### src/rtl/nibble_burst_tx.sv
// Nibble-burst link transmitter: packs 128 source nibbles per bank into a
// 16-beat burst, then waits for the core's 128-beat result stream.
module nibble_burst_tx #(
  parameter int BEATS   = 16,
  parameter int RES_LEN = 128,
  parameter int GAP     = 1,
  parameter int TIMEOUT = 5000
) (
  input  logic        clk,
  input  logic        rst,
  input  logic        s_valid,
  input  logic [3:0]  s_nibble,
  output logic        s_ready,
  output logic        in_valid,
  output logic [31:0] in_data,
  input  logic        out_valid,
  output logic        busy,
  output logic        timeout_err,
  output logic        proto_err
);

  localparam logic [3:0]  LAST_BEAT = 4'(BEATS - 1);
  localparam logic [7:0]  RES_N     = 8'(RES_LEN);
  localparam logic [12:0] TMO_N     = 13'(TIMEOUT);
  localparam logic [1:0]  GAP_L     = 2'(GAP - 1);

  typedef enum logic [1:0] {
    S_IDLE,
    S_SEND,
    S_WAIT,
    S_GAP
  } state_t;

  logic [31:0] r_mem [2][16];
  logic [6:0]  r_fcnt [2];
  logic [1:0]  r_full;
  logic        r_fbank;
  logic        r_sbank;
  state_t      r_state;
  logic [3:0]  r_beat;
  logic [7:0]  r_res;
  logic [12:0] r_tmo;
  logic [1:0]  r_gap;
  logic        r_in_valid;
  logic [31:0] r_in_data;
  logic        r_busy;
  logic        r_tmo_err;
  logic        r_proto_err;

  logic        w_ready;
  logic        w_acc;
  logic [6:0]  w_fcnt;
  logic [7:0]  w_res_nx;
  logic [12:0] w_tmo_nx;

  assign w_fcnt   = r_fcnt[r_fbank];
  assign w_ready  = !r_full[r_fbank];
  assign w_acc    = s_valid && w_ready;
  assign w_res_nx = r_res + {7'd0, out_valid};
  assign w_tmo_nx = r_tmo + 13'd1;

  assign s_ready     = w_ready;
  assign in_valid    = r_in_valid;
  assign in_data     = r_in_data;
  assign busy        = r_busy;
  assign timeout_err = r_tmo_err;
  assign proto_err   = r_proto_err;

  // nibble k lands in beat k[6:3], lane k[2:0]
  always_ff @(posedge clk) begin
    if (w_acc)
      r_mem[r_fbank][w_fcnt[6:3]][{w_fcnt[2:0], 2'b00} +: 4] <= s_nibble;
  end

  always_ff @(posedge clk) begin
    if (rst) begin
      r_fcnt[0]   <= '0;
      r_fcnt[1]   <= '0;
      r_full      <= '0;
      r_fbank     <= 1'b0;
      r_sbank     <= 1'b0;
      r_state     <= S_IDLE;
      r_beat      <= '0;
      r_res       <= '0;
      r_tmo       <= '0;
      r_gap       <= '0;
      r_in_valid  <= 1'b0;
      r_in_data   <= '0;
      r_busy      <= 1'b0;
      r_tmo_err   <= 1'b0;
      r_proto_err <= 1'b0;
    end else begin
      if (w_acc) begin
        r_fcnt[r_fbank] <= w_fcnt + 7'd1;
        if (w_fcnt == 7'd127) begin
          r_full[r_fbank] <= 1'b1;
          r_fbank         <= ~r_fbank;
        end
      end
      if (out_valid && r_state != S_WAIT)
        r_proto_err <= 1'b1;
      unique case (r_state)
        S_IDLE: begin
          if (r_full[r_sbank]) begin
            r_state    <= S_SEND;
            r_beat     <= '0;
            r_in_valid <= 1'b1;
            r_in_data  <= r_mem[r_sbank][4'd0];
            r_busy     <= 1'b1;
          end
        end
        S_SEND: begin
          if (r_beat == LAST_BEAT) begin
            r_in_valid      <= 1'b0;
            r_in_data       <= '0;
            r_full[r_sbank] <= 1'b0;
            r_sbank         <= ~r_sbank;
            r_state         <= S_WAIT;
            r_res           <= '0;
            r_tmo           <= '0;
          end else begin
            r_beat    <= r_beat + 4'd1;
            r_in_data <= r_mem[r_sbank][r_beat + 4'd1];
          end
        end
        S_WAIT: begin
          r_res <= w_res_nx;
          r_tmo <= w_tmo_nx;
          // completion takes priority over a simultaneous timeout
          if (w_res_nx == RES_N) begin
            r_state <= S_GAP;
            r_gap   <= '0;
          end else if (w_tmo_nx == TMO_N) begin
            r_tmo_err <= 1'b1;
            r_state   <= S_GAP;
            r_gap     <= '0;
          end
        end
        S_GAP: begin
          if (r_gap == GAP_L) begin
            if (r_full[r_sbank]) begin
              r_state    <= S_SEND;
              r_beat     <= '0;
              r_in_valid <= 1'b1;
              r_in_data  <= r_mem[r_sbank][4'd0];
            end else begin
              r_state <= S_IDLE;
              r_busy  <= 1'b0;
            end
          end else begin
            r_gap <= r_gap + 2'd1;
          end
        end
        default: r_state <= S_IDLE;
      endcase
    end
  end

endmodule
### config.mk
export PLATFORM = ihp-sg13g2
export DESIGN_NAME = nibble_burst_tx
export DESIGN_NICKNAME = d
export VERILOG_FILES = /design/src/rtl/nibble_burst_tx.sv
export SDC_FILE = /design/constraint.sdc
export NUM_CORES = 1
export LEC_CHECK = 0
export BUFFER_PORTS_ARGS = -buffer_cell sg13g2_buf_2
export CAP_MARGIN = 40
export CORE_UTILIZATION = 55
export CTS_CLUSTER_DIAMETER = 150
export DETAILED_ROUTE_END_ITERATION = 8
export GPL_TIMING_DRIVEN = 0
export PLACE_DENSITY_LB_ADDON = 0.12
export SLEW_MARGIN = 15
export SYNTH_ARGS = -nofsm -noshare
export SYNTH_HDL_FRONTEND = slang
export SYNTH_SLANG_ARGS = --single-unit
### constraint.sdc
create_clock -name clk -period 3.37 [get_ports clk]
set_input_delay 0.337 -clock clk [delete_from_list [all_inputs] [get_ports clk]]
set_output_delay 0.337 -clock clk [all_outputs]
set_load 0.05 [all_outputs]
==> results list, run 1 <==
* Global-route wire length before repair: 460000 um
- Largest cells by area after synthesis: dfrbpq_1 (54%), mux2_1 (21%), mux4_1 (4.1%)
- Simple logic cell fraction of the synthesized area: 0.0815
- The flow ran to the end, but the final reports show violations.
- For the pin with the worst max-slew slack, the measured transition is 702 ps.
- During I/O placement, the number of pins put on the boundary was 45.
- Headroom to the max-slew limit: 0.720
- Max_cap viols: 0
- P_leak: 4.64 uW
- Number of endpoints with negative hold slack in the final report: 0
- Horizontal extent of the die: 461 um
* Layout cell share with drive strength beyond 1: 0.140
- Antenna-violating nets left: 0
- Number of distinct library cells after synthesis: 44
- Total negative setup slack: -40.9 ps
* Via Count: 44000
- Worst-case setup slack after placement: -884 ps
* Setup repair after global routing missed its margin: false
- In this run the worst path has a maximum fanout of 8.
- Synth Instances: 4364
- Measured against the total synthesized area, the mux share comes to 0.253.
- FMAX: 293 MHz
- Critical path endpoint category: flip-flop
- Placeable core region: 0.180 sq mm
- The worst setup path is of the flip-flop to flip-flop kind.
* Violation count after the first detailed-routing iteration: 5557
- The mapped netlist covers 0.0999 sq mm.
- Synthesis inferred 1109 register bits.
- For this run, global-route usage on Metal3 was measured as 0.339.
- The count of buffers added on input and output ports is 38.
* Final RePlAce weighted congestion: 0.650
* Post-synth top flop: dfrbpq_1
- The worst setup path is launched from a flip-flop.
* Total track usage: 0.211
- Total routed wire length on the Metal2 layer: 139000 um
- Summed over all instances, the cell type with the most area after synthesis is dfrbpq_1.
* Largest family of logic cells by synthesized area: multiplexers
- Relative to the synthesized area, the layout overhead comes to 19.9%.
* Worst min-delay path class: input port to flip-flop
* Routed length per instance: 59.5 um
- The number of global-route vias before repair was 41300.
- Final hold analysis gives a worst-case slack of 112 ps.
- During tapcell insertion the tool placed 0 well taps.
- The multi-input combinational cells in the finished layout cover a total of 0.0397 sq mm.
- Routed wl Metal3: 157000 um
- Required time of the worst setup path: 3660 ps
* Antenna violations before repair: 5
- Buffers added to address setup during post-CTS repair amount to 0.
* Maximum number of pins on one net before global-route repair: 17
- Count of fill cells added during filler insertion: 7996
- For this run, global-route usage on Metal2 was measured as 0.435.
- Detailed placement finished with a half-perimeter wire length of 288000 um.
* Pins over their fanout limit: 1
* Fin util: 0.664
* Final setup violation count: 2
* Sequential area share after synthesis: 0.544
- Summed over all layers, the routed wires come to 359000 um.
- Standard-cell row count: 112
* Syn_area_per_cell: 22.9 sq um
- Root Buffer: buf_16
* Storage element area: 0.0543 sq mm
- In the global route stage, Metal4 resource usage came out at 0.0704.
* Number of H-tree levels: 5
- Starting density of the core: 0.554
* Max-slew violations: 0
* Final routed DRC violation total: 0
- The die is 461 um tall.
- TritonCTS created 188 clock buffers.
- Worst IR drop on VDD: 6130 uV
- NumNets Final: 6020
- CTS tree: done
- Detailed routing placed a total of 53600 um of wire on Metal4.
- For the worst-skew pair, the clock arrives at the later sink with an insertion delay of 430 ps.
- Power per Cell Area: 266 mW/mm^2
* Clock sink count: 1109
- Ant diodes: 0
* Worst Hold Launch: out_valid
- Of the total synthesized cell area, the portion taken by XOR and XNOR cells is 0.00189.
- The total overflow left after global routing is 0.
* Die area: 0.213 sq mm
- The share of synthesized area in the top cell type comes to 0.544.
* Failing checks: fanout limit, setup timing
- Worst clock skew on the final layout: 20.2 ps
- Fraction of the mapped netlist area in compound gates: 0.0612
- The longest clock path from root to sink contains 4 buffers.
* Most Crowded Layer GR: Metal2
- Endpoint arrival time on the critical path: 3700 ps
- Reg clk slew, reported paths: 20 ps
* Final Worst Setup Slack: -38.4 ps
- In the finished design, the share of the clock period the worst path needs comes to 1.01.
- Dividing the detail-routed via count by the number of cells gives 7.31.
* Fin crit period: 3410 ps
- Yosys warns: 1
- Iteration count of the initial detailed-routing pass: 5
==> final cells by class <==
type	instances	share of cell area
Multi-Input combinational cell	2762	0.332
Sequential cell	1109	0.454
Timing Repair Buffer	350	0.0230
Clock buffer	200	0.0756
Inverter	25	0.00115
Buffer	467	0.0479
Tie cell	1109	0.0672
==> state kept, by name (all words and copies together) (netlist names), named ones only <==
name,flops
r_mem,1024
in_data,32
r_fcnt,14
r_tmo,13
r_res,8
r_beat,4
r_full,2
r_gap,2
r_state,2
busy,1
in_valid,1
proto_err,1
r_fbank,1
r_sbank,1
timeout_err,1
==> power by group <==
group | total [uW] | switching, uW | internal (uW)
sequential | 18000 | 35.9 | 18000
clock | 13000 | 4390 | 8610
combinational | 831 | 688 | 142
==> critical path: stages (launching register included) <==
cell and delay, ps:
dfrbpq_1 170, buf_4 120, buf_8 90, buf_1 330, buf_4 260, buf_2 300
buf_4 210, buf_1 370, buf_2 280, buf_1 380, o21ai_1 150, a21oi_1 380
nor3_1 130, a21oi_1 90
==> layout by cell type (no fill, tap or decap), types with 106 or more instances in the layout <==
cell / synthesis / final
a21oi_1: 168 / 163
a22oi_1: 106 / 106
buf_1: 176 / 450
buf_16: 14 / 213
buf_2: 108 / 177
buf_4: 126 / 129
dfrbpq_1: 1109 / 1109
mux2_1: 1164 / 1164
mux4_1: 107 / 107
nand2b_1: 147 / 147
nor2_2: 150 / 150
o21ai_1: 281 / 281
tiehi: 1 / 1109
==> stage by stage <==
stage	cells	power, uW	cell area (sq um)
2_1_floorplan	5472	18500	108000
3_3_place_gp	5510	18800	108000
3_5_place_dp	5823	18900	111000
4_1_cts	6022	31600	120000
5_1_grt	6022	32200	120000
6_report	6022	31800	120000
==> per-layer routing <==
layer,share of wire,vias up
Metal5,0.026,-
Metal3,0.44,3612
Metal2,0.39,21200
Metal4,0.15,401
Metal1,-,18800
==> cells by family (layout without fill, tap and decap cells) <==
| group | count (synthesis) | after routing |
|---|---|---|
| AO/OA/AOI/OAI | 617 | 617 |
| XOR/XNOR | 13 | 13 |
| buffers and inverters | 492 | 1042 |
| flip-flops | 1109 | 1109 |
| multiplexers | 1273 | 1273 |
| other | 1 | 1109 |
| AND/OR/NAND/NOR | 859 | 859 |
==> final timing paths <==
check	endpoint	slack [ps]	cells past startpoint
worst max-delay path	in_data[18]	-40	13
worst min register to register	timeout_err	280	2
worst min-delay path	proto_err	110	3
worst max register to register	in_data[18]	-40	13
==> repair_timing <==
item,CTS,global route
setup endpoints to repair,32,23
pin swaps,2,4
resized for setup,27,15
hold buffers,0,0
hold endpoints to repair,0,0
==> synthesized netlist by cell type (3+ instances only) <==
| library cell | number |
|---|---|
| mux2_1 | 1164 |
| dfrbpq_1 | 1109 |
| o21ai_1 | 281 |
| buf_1 | 176 |
| a21oi_1 | 168 |
| nor2_2 | 150 |
| nand2b_1 | 147 |
| buf_4 | 126 |
| buf_2 | 108 |
| mux4_1 | 107 |
| a22oi_1 | 106 |
| nand2_2 | 99 |
| nand2_1 | 96 |
| nor2_1 | 93 |
| nand3_1 | 74 |
| a221oi_1 | 54 |
| and2_1 | 49 |
| buf_8 | 43 |
| nor3_1 | 38 |
| nand4_1 | 28 |
| inv_1 | 24 |
| nor2b_1 | 20 |
| or2_1 | 16 |
| buf_16 | 14 |
| and3_1 | 11 |
| xnor2_1 | 11 |
| nand3b_1 | 8 |
| a21o_1 | 7 |
| and2_2 | 6 |
| nor4_1 | 5 |
| and4_1 | 4 |
| nand2b_2 | 3 |
| nor2b_2 | 3 |
Note: power is estimated with default switching activity, not from simulation.
==> inputs of run 2 (changes only) <==
RECOVER_POWER = 25   (was default)
==> results list, run 2 (synthesis gave the netlist of run 1 again) <==
- Root Buffer: buf_16
* Hold buffer count at CTS: 0 (unchanged)
* Number of placed cells counting well taps: 5823 (unchanged)
* Total Wirelength: 358000 um (-0.11%)
- The max-cap violation count is 0 (unchanged).
- The well-tap cell count is 0 (unchanged).
- The required time of the worst setup path came to 3660 ps (about the same).
- The initial antenna violation count was 5 (unchanged).
- The wire length on Metal4 was 52200 um (-2.6%).
- The largest clock skew in the final design was 20.9 ps (+0.673 ps).
- The sum of negative setup slack was -393 ps (-352 ps).
* R2R Setup Slk: -120 ps (-80 ps)
- The leakage power summed over all cells is 4.65 uW (+0.19%).
- The number of hold violations in the final report was 0 (unchanged).
- The post-route DRC violation count came to 0 (unchanged).
* Via Count: 44000 (-0.098%)
- Total routed wire length on the Metal2 layer: 140000 um (+0.83%)
- TritonCTS buffer count: 188 (unchanged)
* Worst-path maximum fanout: 8 (unchanged)
* I/O Buffers: 38 (unchanged)
- Ports: 45 (unchanged)
* Iteration count of the initial detailed-routing pass: 5 (unchanged)
* Remaining Overflow, GRT: 0 (unchanged)
* Worst stage delay on the critical path: 400 ps (+20 ps)
- The total number of clock tree sinks is 1109 (unchanged).
- Worst-case setup slack after placement: -884 ps (unchanged)
- The H-tree depth reported by CTS is 5 (unchanged).
- The largest individual stage delay along the critical path comes from the cell a21oi_1.
- Fin util: 0.662 (-0.00284)
- The power per cell area was 267 mW/mm^2 (+0.39%).
- The buffer count from post-CTS setup fixing is 0 (unchanged).
- Compared with the post-synthesis result, the final layout area differs by 19.4%.
- Maximum number of pins on one net before global-route repair: 17 (unchanged)
- The register clock-pin slew on the reported worst setup and hold paths is 20 ps (about the same).
- The max-fanout violation count is 1 (unchanged).
- Max-slew violations: 0 (unchanged)
* Chip Height: 461 um (unchanged)
- Die area: 0.213 sq mm (unchanged)
- The worst hold path belongs to the class input port to flip-flop.
* Placeable core region: 0.180 sq mm (unchanged)
- The transition at the pin with the smallest max-transition slack came to 726 ps (+23.9 ps).
- NumNets Final: 6020 (unchanged)
- The number of global-route vias before repair came to 41300 (unchanged).
- The global-route wire length before repair is 460000 um (unchanged).
- The share of final-layout standard cells stronger than drive strength 1 came to 0.119 (-0.0206).
- The final non-filler cell total was 6022 (unchanged).
- Starting density of the core: 0.554 (unchanged)
- Total track usage: 0.211 (unchanged)
- The worst-skew pair later-pin latency is 430 ps (about the same).
* Critical path endpoint category: flip-flop
- The routed wirelength normalized by instance count came to 59.5 um (-0.11%).
* Horizontal extent of the die: 461 um (unchanged)
- FMAX: 287 MHz (-2.3%)
- Traced cell by cell, the critical path runs through buf_4 -> buf_8 -> buf_1 -> buf_4 -> buf_2 -> buf_4 -> buf_1 -> buf_2 -> buf_1 -> o21ai_1 -> a21oi_1 -> nor3_1 -> a21oi_1.
* Detailed placer's ending HPWL: 288000 um (unchanged)
- Violation count after the first detailed-routing iteration: 5874 (+5.7%)
- TritonCTS built the clock tree.
- Antenna-violating nets left: 0 (unchanged)
- The number of failing setup endpoints in the final timing report came to 8 (+6).
* Start-to-end type of the worst setup path: flip-flop to flip-flop
* Fin crit period: 3490 ps (+80.9 ps)
- Power, Total: 31800 uW (about the same)
* Routed wl Metal3: 158000 um (+0.44%)
- The number of diodes was 0 (unchanged).
* Most common library cell in the layout ignoring fill and taps: mux2_1
- Endpoint arrival time on the critical path: 3780 ps (+80 ps)
- Count of fill cells added during filler insertion: 8066 (+0.88%)
* Crit path launch type: flip-flop
- The maximum buffer depth of the clock tree is 4 (unchanged).
- Standard-cell row count: 112 (unchanged)
* Failing checks: fanout limit, setup timing
- The normalized max-slew margin was 0.710 (-0.00952).
* Number of flip-flops under the largest register name: 1024 (unchanged)
- The library cells used most frequently in the layout, excluding fill and tap cells, are mux2_1 (1164), dfrbpq_1 (1109), tiehi (1109), buf_1 (533), o21ai_1 (281).
- The final weighted congestion in routability-driven placement is 0.650 (unchanged).
- The maximum vdd ir drop is 5740 uV (-6.3%).
- Final Worst Setup Slack: -119 ps (-80.9 ps)
- The mean number of vias per cell is 7.30 (about the same).
- The share of the cycle needed by the critical path after routing is 1.04 (+0.0240).
- The run finished, with violations left.
- Setup repair after global routing missed its margin: false
-- run 2: worst paths after layout --
kind                     from     endpoint  cells past startpoint
setup / recovery    flip-flop  in_data[18]                     13
setup reg to reg    flip-flop  in_data[18]                     13
hold reg to reg   timeout_err  timeout_err                      2
hold / removal      out_valid    proto_err                      3
-- run 2: report_power, final --
| part | total (uW) | internal, uW | switching (uW) |
|---|---|---|---|
| registers | 18000 | 18000 | 35.7 |
| clock network | 13000 | 8610 | 4390 |
| logic | 822 | 137 | 684 |
| total | 31800 | 26700 | 5110 |
-- run 2: worst max-delay path: cells and delay by family, from the launching register on --
family | cells | cell delay (ps)
AO/OA/AOI/OAI | 3 | 640
buffers and inverters | 9 | 2400
flip-flops | 1 | 170
AND/OR/NAND/NOR | 1 | 130
-- run 2: repair_timing --
| item | 4_1_cts | 5_1_grt |
|---|---|---|
| pin swaps | 2 | 4 |
| resized for setup | 27 | 15 |
| endpoints found under the setup margin | 32 | 23 |
-- run 2: metrics by stage --
step                      hold slack, ps  instance area (sq um)
after floorplan                      266                 108000
after global placement               278                 108000
after detailed placement             279                 111000
after CTS                           26.9                 120000
after global routing                39.5                 119000
final                                115                 119000
-- run 2: cell type report --
| cell class | instances | area, sq um | area share |
|---|---|---|---|
| inverters | 25 | 138 | 0.00116 |
| flip-flops and latches | 1109 | 54300 | 0.456 |
| tie cells | 1109 | 8050 | 0.0675 |
| plain buffers | 467 | 5440 | 0.0456 |
| repair buffers | 350 | 2690 | 0.0225 |
| multi-input cells | 2762 | 39600 | 0.332 |
| clock buffers | 200 | 9050 | 0.0759 |
-- run 2: layer usage --
metal / vias up / GRT usage / share of wire
Metal1: 18800 / - / -
Metal2: 21300 / 0.435 / 0.39
Metal3: 3527 / 0.339 / 0.44
Metal4: 316 / 0.0704 / 0.15
Metal5: - / 0.0144 / 0.024
==> inputs of run 3 (changes only) <==
PLACE_DENSITY = 0.7   (was default)
PLACE_DENSITY_LB_ADDON = default   (was 0.12)
==> results list, run 3 (synthesis gave the netlist of run 1 again) <==
- The run finished, with violations left.
- Failing checks: fanout limit, setup timing
* Number of flip-flops under the largest register name: 1024 (unchanged)
* Worst-case setup slack after placement: -878 ps (+6.02 ps)
* Violation count after the first detailed-routing iteration: 5709 (-2.8%)
* Clock sink count: 1109 (unchanged)
* Crit path launch type: flip-flop
- The slowest stage of the critical path is the buf_1 cell.
- Ports: 45 (unchanged)
- The number of diodes was 0 (unchanged).
- The global-route wire length before repair was 462000 um (+0.48%).
* Starting density of the core: 0.554 (unchanged)
- The share of final-layout standard cells stronger than drive strength 1 came to 0.117 (-0.00222).
- The highest fanout seen on the critical path is 8 (unchanged).
- The maximum vdd ir drop was 6050 uV (+5.4%).
* Power per Cell Area: 267 mW/mm^2 (+0.11%)
- The register clock-pin slew on the reported worst setup and hold paths was 30 ps (about the same).
* Most common library cell in the layout ignoring fill and taps: mux2_1
- Non-filler cells, final: 6025 (+0.050%)
- P_leak: 4.64 uW (-0.27%)
- Buffers from clock root to sink, at most: 4 (unchanged)
- The well-tap cell count is 0 (unchanged).
- Placeable core region: 0.180 sq mm (unchanged)
- Critical path endpoint category: flip-flop
- Setup repair after global routing left no endpoint under its margin.
- Root Buffer: buf_16
- The largest clock skew in the final design came to 18.7 ps (-2.22 ps).
- The total placed cells including tap cells was 5824 (+0.017%).
- Max-slew violations: 0 (unchanged)
- Final RePlAce weighted congestion: 0.652 (+0.31%)
- Endpoint arrival time on the critical path: 3880 ps (+100 ps)
- The number of failing setup endpoints in the final timing report was 13 (+5).
- The normalized max-slew margin is 0.709 (-0.00146).
- The H-tree depth reported by CTS was 5 (unchanged).
* Final period util: 1.06 (+0.0295)
- The total grt overflow is 0 (unchanged).
* Total track usage: 0.213 (+0.00170)
- Chip Height: 461 um (unchanged)
- The initial antenna violation count was 10 (+5).
* Start-to-end type of the worst setup path: flip-flop to flip-flop
* Worst min-delay path class: input port to flip-flop
* FMAX: 279 MHz (-2.8%)
- The required time of the worst setup path came to 3660 ps (about the same).
* NumNets Final: 6023 (+0.050%)
* Detailed placer's ending HPWL: 290000 um (+0.54%)
* Die area: 0.213 sq mm (unchanged)
- Number of endpoints with negative hold slack in the final report: 0 (unchanged)
- The routed wire length was 362000 um (+1.0%).
- I/O Buffers: 38 (unchanged)
- TritonCTS built the clock tree.
- The routed wirelength normalized by instance count came to 60.0 um (+0.96%).
- Standard-cell row count: 112 (unchanged)
- Transition time at the pin with the least slew margin: 730 ps (+3.66 ps)
- Horizontal extent of the die: 461 um (unchanged)
- The final critical delay including setup and external delays came to 3590 ps (+99.3 ps).
- Final Worst Setup Slack: -219 ps (-99.3 ps)
- Layout area overhead: 19.3% (about the same)
- The stage delay of the slowest cell on the critical path was 460 ps (+60 ps).
- Counting stages on the worst path, the most repeated cell is buf_1.
- The signal on the critical path passes through buf_4 -> inv_1 -> buf_4 -> buf_1 -> buf_4 -> buf_1 -> buf_2 -> buf_1 -> buf_2 -> buf_1 -> nand4_1 -> nand3_1 -> a21oi_1.
- Final routed DRC violation total: 0 (unchanged)
- Via count of the first global-routing pass: 41100 (-0.53%)
* TritonCTS buffer count: 188 (unchanged)
- Min Hold Slack: 201 ps (+86.7 ps)
- Max_cap viols: 0 (unchanged)
- The top cell types in the final layout, fill and taps aside, are mux2_1 (1164), dfrbpq_1 (1109), tiehi (1109), buf_1 (545), o21ai_1 (281).
- Iteration count of the initial detailed-routing pass: 5 (unchanged)
* Pins over their fanout limit: 1 (unchanged)
- The mean number of vias per cell is 7.30 (about the same).
- The vias after detailed routing came to 44000 (+0.046%).
- The count of antenna-violating nets left after detailed routing is 0 (unchanged).
- The worst-skew pair later-pin latency is 430 ps (about the same).
- Maximum number of pins on one net before global-route repair: 17 (unchanged)
* R2R Setup Slk: -220 ps (-100 ps)
[run 3: layer usage]
layer	up-vias	track usage	part of all wire	routed length [um]
Metal4	517	0.0760	0.15	54400
Metal3	3546	0.340	0.43	157000
Metal5	-	0.0139	0.027	9640
Metal1	18800	-	-	-
Metal2	21100	0.436	0.39	140000
[run 3: worst max-delay path, delay by kind of cell, from the launching register on]
family	cells	cell delay [ps]
buffers and inverters	10	2570
AOI/OAI and AO/OA	1	100
and+or+nand+nor	2	600
DFF	1	170
[run 3: final timing paths]
kind | depth (start not counted) | start | end
setup / recovery | 13 | flip-flop | in_data[7]
hold / removal | 4 | rst | r_fcnt[0][0]
setup reg to reg | 13 | flip-flop | in_data[7]
hold reg to reg | 2 | proto_err | proto_err
[run 3: where the power goes]
part           total (uW)  internal, uW  switching [uW]
Clock               13000          8610            4420
Combinational         811           133             677
Sequential          18000         18000            37.9
Total               31800         26700            5130
[run 3: repair_timing]
action,CTS,global route
endpoints found under the hold margin,1,0
resized for setup,30,9
pin swaps,0,3
setup buffers,0,0
hold buffers,1,0
endpoints found under the setup margin,31,14
[run 3: area by class of cell]
cell class | instances | area (sq um)
Buffer | 467 | 5350
Sequential cell | 1109 | 54300
Clock buffer | 200 | 9050
Multi-Input combinational cell | 2762 | 39600
Fill cell | 8148 | 61100
Inverter | 25 | 138
Timing Repair Buffer | 353 | 2720
Tie cell | 1109 | 8050
[run 3: metrics by stage]
step | util | total power [uW] | setup TNS [ps] | area (sq um)
global route | 0.661 | 32200 | 0 | 119000
finish | 0.661 | 31800 | -1040 | 119000
CTS | 0.665 | 31600 | 0 | 120000
floorplan | - | 18500 | 0 | 108000
detailed placement | 0.614 | 18900 | -13610 | 111000
global placement | 0.601 | 18800 | 0 | 108000
